**config.mk**
```make
export PLATFORM = asap7
export DESIGN_NAME = weight_ram_ctrl
export DESIGN_NICKNAME = d
export VERILOG_FILES = /design/src/rtl/weight_ctrl_pkg.sv /design/src/rtl/weight_row_packer.sv /design/src/rtl/weight_ram_ctrl.sv
export SDC_FILE = /design/constraint.sdc
export NUM_CORES = 1
export LEC_CHECK = 0
export BUFFER_PORTS_ARGS = -buffer_cell BUFx3_ASAP7_75t_R
export CAP_MARGIN = 20
export CORE_MARGIN = 1
export CORE_UTILIZATION = 28
export CORNER = WC
export DETAILED_ROUTE_END_ITERATION = 12
export PLACE_DENSITY_LB_ADDON = 0.12
export SYNTH_ARGS = -nofsm -noshare
export SYNTH_HDL_FRONTEND = slang
export SYNTH_HIERARCHICAL = 1
export SYNTH_MINIMUM_KEEP_SIZE = 0
export SYNTH_SLANG_ARGS = --single-unit
```
**constraint.sdc**
```tcl
# times in ps, capacitances in fF
create_clock -name clk -period 1610 [get_ports clk]
set_input_delay 322 -clock clk [delete_from_list [all_inputs] [get_ports clk]]
set_output_delay 322 -clock clk [all_outputs]
set_load 2 [all_outputs]
```
**src/rtl/weight_ctrl_pkg.sv**
```systemverilog
// Shared definitions for the gate weight RAM controller: state encoding,
// default geometry and the address-width helper.
package weight_ctrl_pkg;

    localparam int DEF_NROW     = 16;
    localparam int DEF_NCOL     = 16;
    localparam int DEF_BITWIDTH = 18;

    typedef enum logic [1:0] {
        ST_IDLE,
        ST_LOAD,
        ST_WRITE,
        ST_SWEEP
    } state_e;

    // Ceiling log2, never below 1 so a depth of 1 still yields a usable port.
    function automatic int log2_ceil(input int n);
        int r;
        r = 1;
        for (int i = 1; i < 31; i++) begin
            if ((1 << i) < n) r = i + 1;
        end
        return r;
    endfunction

endpackage

```
**src/rtl/weight_row_packer.sv**
```systemverilog
// Collects NROW stream words into one RAM row; slice n holds beat n of the
// current column. rowFull flags the beat that completes the row.
module weight_row_packer
    import weight_ctrl_pkg::*;
#(
    parameter int NROW     = DEF_NROW,
    parameter int BITWIDTH = DEF_BITWIDTH
) (
    input  logic                     clk,
    input  logic                     reset,
    input  logic                     clear_i,
    input  logic                     beat_i,
    input  logic [BITWIDTH-1:0]      word_i,
    output logic [NROW*BITWIDTH-1:0] row_o,
    output logic                     row_full_o
);

    localparam int WCW = log2_ceil(NROW);
    localparam logic [WCW-1:0] LAST_WORD = WCW'(NROW - 1);

    logic [WCW-1:0]           word_q, word_d;
    logic [NROW*BITWIDTH-1:0] row_q;

    assign row_full_o = beat_i && (word_q == LAST_WORD);
    assign row_o      = row_q;

    always_comb begin
        // NOTE: every always_comb output gets a default first so no path can infer a latch.
        word_d = word_q;
        if (clear_i) begin
            word_d = '0;
        end else if (beat_i) begin
            word_d = (word_q == LAST_WORD) ? '0 : word_q + 1'b1;
        end
    end

    // The row register is reset too, so a reset discards any partial row.
    always_ff @(posedge clk or posedge reset) begin
        if (reset) begin
            word_q <= '0;
            row_q  <= '0;
        end else begin
            word_q <= word_d;
            if (beat_i) begin
                for (int i = 0; i < NROW; i++) begin
                    if (word_q == WCW'(i)) row_q[i*BITWIDTH +: BITWIDTH] <= word_i;
                end
            end
        end
    end

endmodule

```
**src/rtl/weight_ram_ctrl.sv**
```systemverilog
// Load/sweep sequencer for the gate weight RAM. Owns every RAM control pin;
// all outputs are registered and derived from the next state.
module weight_ram_ctrl
    import weight_ctrl_pkg::*;
#(
    parameter  int NROW          = DEF_NROW,
    parameter  int NCOL          = DEF_NCOL,
    parameter  int BITWIDTH      = DEF_BITWIDTH,
    localparam int ADDR_BITWIDTH = log2_ceil(NCOL)
) (
    input  logic                     clk,
    input  logic                     reset,
    input  logic                     loadStart,
    input  logic                     sweepStart,
    input  logic [BITWIDTH-1:0]      wordIn,
    input  logic                     wordValid,
    output logic                     wordReady,
    output logic                     ramWriteEn,
    output logic [ADDR_BITWIDTH-1:0] ramAddressIn,
    output logic [ADDR_BITWIDTH-1:0] ramAddressOut,
    output logic [NROW*BITWIDTH-1:0] ramRowIn,
    output logic                     colValid,
    output logic [ADDR_BITWIDTH-1:0] colIndex,
    output logic                     busy,
    output logic                     loadDone,
    output logic                     sweepDone
);

    localparam logic [ADDR_BITWIDTH-1:0] LAST_COL = ADDR_BITWIDTH'(NCOL - 1);

    state_e                   state_q, state_d;
    logic [ADDR_BITWIDTH-1:0] col_q, col_d;
    logic                     pending_q, pending_d;
    logic                     packer_clear, beat, row_full;

    logic                     word_ready_q, word_ready_d;
    logic                     write_en_q, write_en_d;
    logic [ADDR_BITWIDTH-1:0] addr_in_q, addr_in_d;
    logic [ADDR_BITWIDTH-1:0] addr_out_q, addr_out_d;
    logic                     col_valid_q, col_valid_d;
    logic [ADDR_BITWIDTH-1:0] col_index_q, col_index_d;
    logic                     busy_q, busy_d;
    logic                     load_done_q, load_done_d;
    logic                     sweep_done_q, sweep_done_d;

    assign beat = wordValid && word_ready_q;

    weight_row_packer #(
        .NROW     (NROW),
        .BITWIDTH (BITWIDTH)
    ) u_packer (
        .clk        (clk),
        .reset      (reset),
        .clear_i    (packer_clear),
        .beat_i     (beat),
        .word_i     (wordIn),
        .row_o      (ramRowIn),
        .row_full_o (row_full)
    );

    always_comb begin
        state_d      = state_q;
        col_d        = col_q;
        pending_d    = pending_q;
        packer_clear = 1'b0;
        unique case (state_q)
            ST_IDLE: begin
                if (loadStart) begin
                    state_d      = ST_LOAD;
                    col_d        = '0;
                    packer_clear = 1'b1;
                    if (sweepStart) pending_d = 1'b1;
                end else if (sweepStart || pending_q) begin
                    state_d   = ST_SWEEP;
                    col_d     = '0;
                    pending_d = 1'b0;
                end
            end
            ST_LOAD: begin
                if (sweepStart) pending_d = 1'b1;
                if (row_full)   state_d = ST_WRITE;
            end
            ST_WRITE: begin
                if (sweepStart) pending_d = 1'b1;
                if (col_q == LAST_COL) begin
                    state_d = ST_IDLE;
                end else begin
                    state_d = ST_LOAD;
                    col_d   = col_q + 1'b1;
                end
            end
            ST_SWEEP: begin
                if (col_q == LAST_COL) state_d = ST_IDLE;
                else                   col_d = col_q + 1'b1;
            end
            default: state_d = ST_IDLE;
        endcase
    end

    // Output registers track the state being entered, so they line up with it.
    always_comb begin
        word_ready_d = (state_d == ST_LOAD);
        write_en_d   = (state_d == ST_WRITE);
        addr_in_d    = (state_d == ST_WRITE) ? col_d : addr_in_q;
        addr_out_d   = (state_d == ST_SWEEP) ? col_d : addr_out_q;
        col_valid_d  = (state_d == ST_SWEEP);
        col_index_d  = (state_d == ST_SWEEP) ? col_d : col_index_q;
        busy_d       = (state_d != ST_IDLE);
        load_done_d  = (state_q == ST_WRITE) && (col_q == LAST_COL);
        sweep_done_d = (state_q == ST_SWEEP) && (col_q == LAST_COL);
    end

    always_ff @(posedge clk or posedge reset) begin
        if (reset) begin
            state_q      <= ST_IDLE;
            col_q        <= '0;
            pending_q    <= 1'b0;
            word_ready_q <= 1'b0;
            write_en_q   <= 1'b0;
            addr_in_q    <= '0;
            addr_out_q   <= '0;
            col_valid_q  <= 1'b0;
            col_index_q  <= '0;
            busy_q       <= 1'b0;
            load_done_q  <= 1'b0;
            sweep_done_q <= 1'b0;
        end else begin
            state_q      <= state_d;
            col_q        <= col_d;
            pending_q    <= pending_d;
            word_ready_q <= word_ready_d;
            write_en_q   <= write_en_d;
            addr_in_q    <= addr_in_d;
            addr_out_q   <= addr_out_d;
            col_valid_q  <= col_valid_d;
            col_index_q  <= col_index_d;
            busy_q       <= busy_d;
            load_done_q  <= load_done_d;
            sweep_done_q <= sweep_done_d;
        end
    end

    assign wordReady     = word_ready_q;
    assign ramWriteEn    = write_en_q;
    assign ramAddressIn  = addr_in_q;
    assign ramAddressOut = addr_out_q;
    assign colValid      = col_valid_q;
    assign colIndex      = col_index_q;
    assign busy          = busy_q;
    assign loadDone      = load_done_q;
    assign sweepDone     = sweep_done_q;

endmodule

```
### After elaboration in Yosys (flattened, before gate mapping)

Index checks and enable logic that the tools add are counted.

* input port bits: 23
* register bits: 313
* output and inout bits: 306

* reduce and logical (&&, ||, !) cells: 29
* multiplexer cells: 19
* add/sub/neg operators: 2
* equal/unequal tests: 23

Operators with widths (count)
* == test 4 bit (second input constant): 9
* AND reduction 2 bit: 17
* two-way mux 4 bit: 6
* == test 4 x 3 -> 1 bit (second input constant): 4
* adder 4 x 1 -> 4 bit (second input constant): 2
* == test 2 bit (second input constant): 4
* == test 4 x 2 -> 1 bit (second input constant): 2
* two-way mux 2 bit: 4
* one-hot mux 2 bit (4 select lines): 1
* one-hot mux 4 bit (2 select lines): 1
* two-way mux 1 bit: 6
* nonzero test 2 bit: 3
* == test 2 x 1 -> 1 bit (second input constant): 2
* == test 4 x 1 -> 1 bit (second input constant): 1
* logical AND 1 bit: 4
* logical NOT 4 bit: 1
* OR reduction 2 bit: 2
* inequality test 3 bit (second input constant): 1
* logical NOT 2 bit: 1
* one-hot mux 1 bit (2 select lines): 1
* logical OR 1 bit: 1

### Longest topological paths before layout

* word-level depth: 5
* depth in mapped cells: 10
* mapped depth without buffers: 8

### Hierarchy

The synthesis kept the hierarchy.

Modules (own cells, without submodules)
* weight_row_packer: area each 189.409 um^2, instances 1, cells an instance 1277, sequential area each 110.691 um^2
* weight_ram_ctrl: area each 15.746 um^2, instances 1, cells an instance 113, sequential area each 7.961 um^2

### Least setup slack after synthesis

OpenSTA, ideal clock, no wires.

* path kind: input -> register
* from: in wordValid
* to: reg addr_in_q[1] (netlist: ramAddressIn[1])
* stages on the path: 9
* buffers on the path: 2
* slack: 910.4 ps
* data arrival time: 661.8 ps
* required time: 1572.2 ps
* cells stage by stage: AND2x2 -> INVx2 -> OR5x1 -> BUFx6f -> INVx4 -> BUFx6f -> AND2x2 -> NAND2x1 -> OAI21x1

* longest elaborated chain between the ends: 5

RTL lines
* start: declaration: RTL line weight_ram_ctrl.sv:16 `input logic wordValid,`
* logical AND 1 bit: RTL line weight_ram_ctrl.sv:46 `assign beat = wordValid && word_ready_q;`
* logical AND 1 bit: RTL line weight_row_packer.sv:24 `assign row_full_o = beat_i && (word_q == LAST_WORD);`
* net row_full: RTL line weight_ram_ctrl.sv:34 `logic packer_clear, beat, row_full;`
* two-way mux 2 bit: RTL line weight_ram_ctrl.sv:81 `if (row_full) state_d = ST_WRITE;`
* one-hot mux 2 bit (4 select lines): RTL line weight_ram_ctrl.sv:66 `unique case (state_q)`
* == test 2 bit: RTL line weight_ram_ctrl.sv:104 `addr_in_d = (state_d == ST_WRITE) ? col_d : addr_in_q;`
* end signal: assignment: RTL line weight_ram_ctrl.sv:133 `addr_in_q <= addr_in_d;`
* end: declaration: RTL line weight_ram_ctrl.sv:38 `logic [ADDR_BITWIDTH-1:0] addr_in_q, addr_in_d;`

The timed path passes the listed nets, and every way through them passes these cells.
A chain may end at the register's enable or synchronous reset.

### Worst setup path in the final report

* from: in wordValid
* to: reg addr_in_q[1] (netlist: ramAddressIn[1])

* longest elaborated chain between the ends: 5

RTL lines (RTL line)
* logical AND 1 bit: weight_ram_ctrl.sv:46
* net beat: weight_ram_ctrl.sv:34
* logical AND 1 bit: weight_row_packer.sv:24
* net row_full: weight_ram_ctrl.sv:34
* two-way mux 2 bit: weight_ram_ctrl.sv:81
* one-hot mux 2 bit (4 select lines): weight_ram_ctrl.sv:66
* == test 2 bit: weight_ram_ctrl.sv:104

The timed path passes the listed nets, and every way through them passes these cells.

==> reports/metrics.cfg <==
[outcome]
status = finished clean

[run]
timing.max_cap.violations = 0

[detailed_routing]
route.vias.total = 14100
dr_wl_cell_um = 2.55
m3WireLength_um = 2580
route.detailed.vias_per_inst = 6.29
dr.first_iter.drc_count = 201
wl_m4_um = 534
postRouteAntennaNets = 0
route.final.wire_length_um = 5720
detail_route.first_pass.iterations = 4
post-route-drc-count = 0
post_route_m2_wirelength_um = 2450

[sta]
tns_ps = 0
rsz0062_at_grt = false
min_period_ps = 663
timing.final.setup_violations = 0
timing.max_slew.rel_slack_pct = 18.3
fin_crit_sh_pct = 41.2
max_clock_skew_ps = 11.9
report.final.slew_viol_count = 0
fmax_mhz = 1510
worst_pin_slew_ps = 261
final_hold_violating_endpoints = 0

[critical_path]
worstPathArrival_ps = 751
worstSetupStartpointType = primary input
worstPathRequired_ps = 1698
critical_path_peak_fanout = 20
critPathKind = in2reg
timing.critical_path.to_type = flip-flop

[worst_hold_path]
worst_hold_path_type = reg2reg

[finish]
fillCellCount = 3684
multiInputGateArea_um2 = 63.4
share_of_final_layout_standard_cells_stronger_than_drive_strength_1_pct = 36.0
post_layout_nonfiller_instances = 2240
layout.nets = 2002
area_growth_pct = 24.6
register_area_um2 = 119
num_antenna_cells = 0

[clocking]
postCtsSetupRepairBufs = 0
cts-root-to-sink-buffers = 3
insertion_delay_ps = 128
clk_transition_reported_paths_ps = 23
cts-hold-fix-buffers = 0
numClockSinks = 313
cts_inserted_buffers = 20
clock-root-buffer = BUFx8_ASAP7_75t_R
cts_resized = 0
cts_tree = built
h_tree_depth = 1

[global_routing]
grt_pass1_wl_um = 8110
largest_net_degree_at_the_start_of_global_routing = 82
global_route.overflow_total = 0
grtUsageTotal_pct = 7.88
first_global_vias = 12700

[yosys]
synth_area_leader = DFFASRHQNx1_ASAP7_75t_R
yosysWarningCount = 33
synth_largest_type_area_fraction_pct = 57.8
synth-async-reset-ratio_pct = 100
ys_types = 31
mappedNetlistArea_um2 = 205
synth_seq_area_share_pct = 57.8
post-synth-top-count-cell = INVx1_ASAP7_75t_R
netlist_instances = 1390
ys.flop_type = DFFASRHQNx1_ASAP7_75t_R
syn_avg_cell_area_um2 = 0.148
synthTopCellsByArea = DFFASRHQNx1_ASAP7_75t_R 58%, OA21x2_ASAP7_75t_R 15%, NAND2x1_ASAP7_75t_R 12%
post_synth_most_frequent_cells = 323 x INVx1_ASAP7_75t_R, 313 x DFFASRHQNx1_ASAP7_75t_R, 292 x OA21x2_ASAP7_75t_R
synth-seq-cells = 313

[floorplan]
floorplan.core_area_um2 = 722
start_util_pct = 28.4
floorplan.die.width_um = 29.1
rows = 99
io_pins = 329
floorplan.die.height_um = 29.1
design.die.area_um2 = 845

[placed_design]
numPortBuffers = 328
routabilityCongestion = 0.543
place_hpwl_um = 3840
post-place-cells = 2205

[pwr]
cellLeakagePower_uw = 2.58
powerDensity_nw_per_um2 = 3390
totalPowerFinal_uw = 868
max-vdd-ir-drop_uv = 1160

## area by class of cell
| cell class | instances | share of cell area (%) |
|---|---|---|
| tie cells | 313 | 5.35 |
| repair buffers | 348 | 11.9 |
| clock inverters | 8 | 0.245 |
| flip-flops and latches | 313 | 46.4 |
| clock buffers | 27 | 2.93 |
| inverters | 325 | 5.61 |
| multi-input cells | 658 | 24.8 |
| well taps | 248 | 2.83 |
## path summary, 6_finish.rpt
check / endpoint / startpoint / slack [ps] / cells after the start
worst max-delay path: ramAddressIn[1]$_DFFE_PP0P_ / wordValid / 947 / 9
worst min-delay path: ramAddressIn[0]$_DFFE_PP0P_ / ramAddressIn[0]$_DFFE_PP0P_ / 88 / 1
worst max register to register: ramAddressIn[1]$_DFFE_PP0P_ / wordReady$_DFF_PP0_ / 1050 / 9
worst min register to register: ramAddressIn[0]$_DFFE_PP0P_ / ramAddressIn[0]$_DFFE_PP0P_ / 88 / 1
max in group asynchronous: u_packer/row_o[99]$_DFFE_PP0P_ / reset / 1015 / 4
min in group asynchronous: u_packer/row_o[25]$_DFFE_PP0P_ / reset / 225 / 2
## state kept, by name, indices dropped and copies added, names as in the netlist
signal           count
busy                 1
colIndex             4
colValid             1
col_q                4
loadDone             1
pending_q            1
ramAddressIn         4
ramWriteEn           1
state_q              2
sweepDone            1
u_packer/row_o     288
u_packer/word_q      4
wordReady            1
## critical path, cell delays in order
cell and delay (ps):
BUFx3_ASAP7_75t_R 18, AND2x2_ASAP7_75t_R 40, INVx2_ASAP7_75t_R 32, OR5x1_ASAP7_75t_R 75, BUFx2_ASAP7_75t_R 67, INVx4_ASAP7_75t_R 53, AND2x2_ASAP7_75t_R 61, NAND2x1_ASAP7_75t_R 41
OAI21x1_ASAP7_75t_R 29
## power by group
part / total (µW) / internal (µW) / switching (µW)
sequential: 353 / 295 / 56.7
clock: 146 / 78.4 / 67.0
combinational: 370 / 202 / 166
total: 868 / 576 / 289
## cell families after synthesis
kind of cell | share of synthesized area, %
AOI/OAI and AO/OA | 16.0
xor gates and xnor gates | 0.156
other | 0.0426
DFF | 57.8
and+or+nand+nor | 14.7
buffers and inverters | 11.2
## metal layers
metal / global-route usage, % / vias to the layer above / share of wire [%]
M3: 14.9 / 710 / 45
M7: 0 / - / 0
M2: 19.5 / 8185 / 43
M1: - / 5009 / -
M4: 3.09 / 184 / 9.3
M5: 1.38 / 0 / 2.8
M6: 0 / 0 / 0
## metrics by stage
step	hold WS, ps	worst slack, ps	instance area (µm²)	utilization, %
2_1_floorplan	80.7	590	219	-
3_3_place_gp	90.1	831	248	34.3
3_5_place_dp	90.2	819	248	34.3
4_1_cts	89.9	956	256	35.4
5_1_grt	92.5	940	256	35.4
6_report	87.6	947	256	35.4
## cell usage in the layout (no fill, tap or decap), drive strengths merged
cell type / count
AND2: 6
AND3: 6
AND4: 1
AO21: 4
AO31: 1
AO32: 1
AOI21: 2
BUF: 375
DFFASRHQN: 313
INV: 333
NAND2: 276
NAND3: 1
NOR2: 2
OA21: 292
OA211: 5
OA31: 2
OAI21: 10
OR2: 20
OR3: 14
OR4: 7
OR5: 6
TIEHI: 313
XNOR2: 2
(Power assumes the default switching activity.)
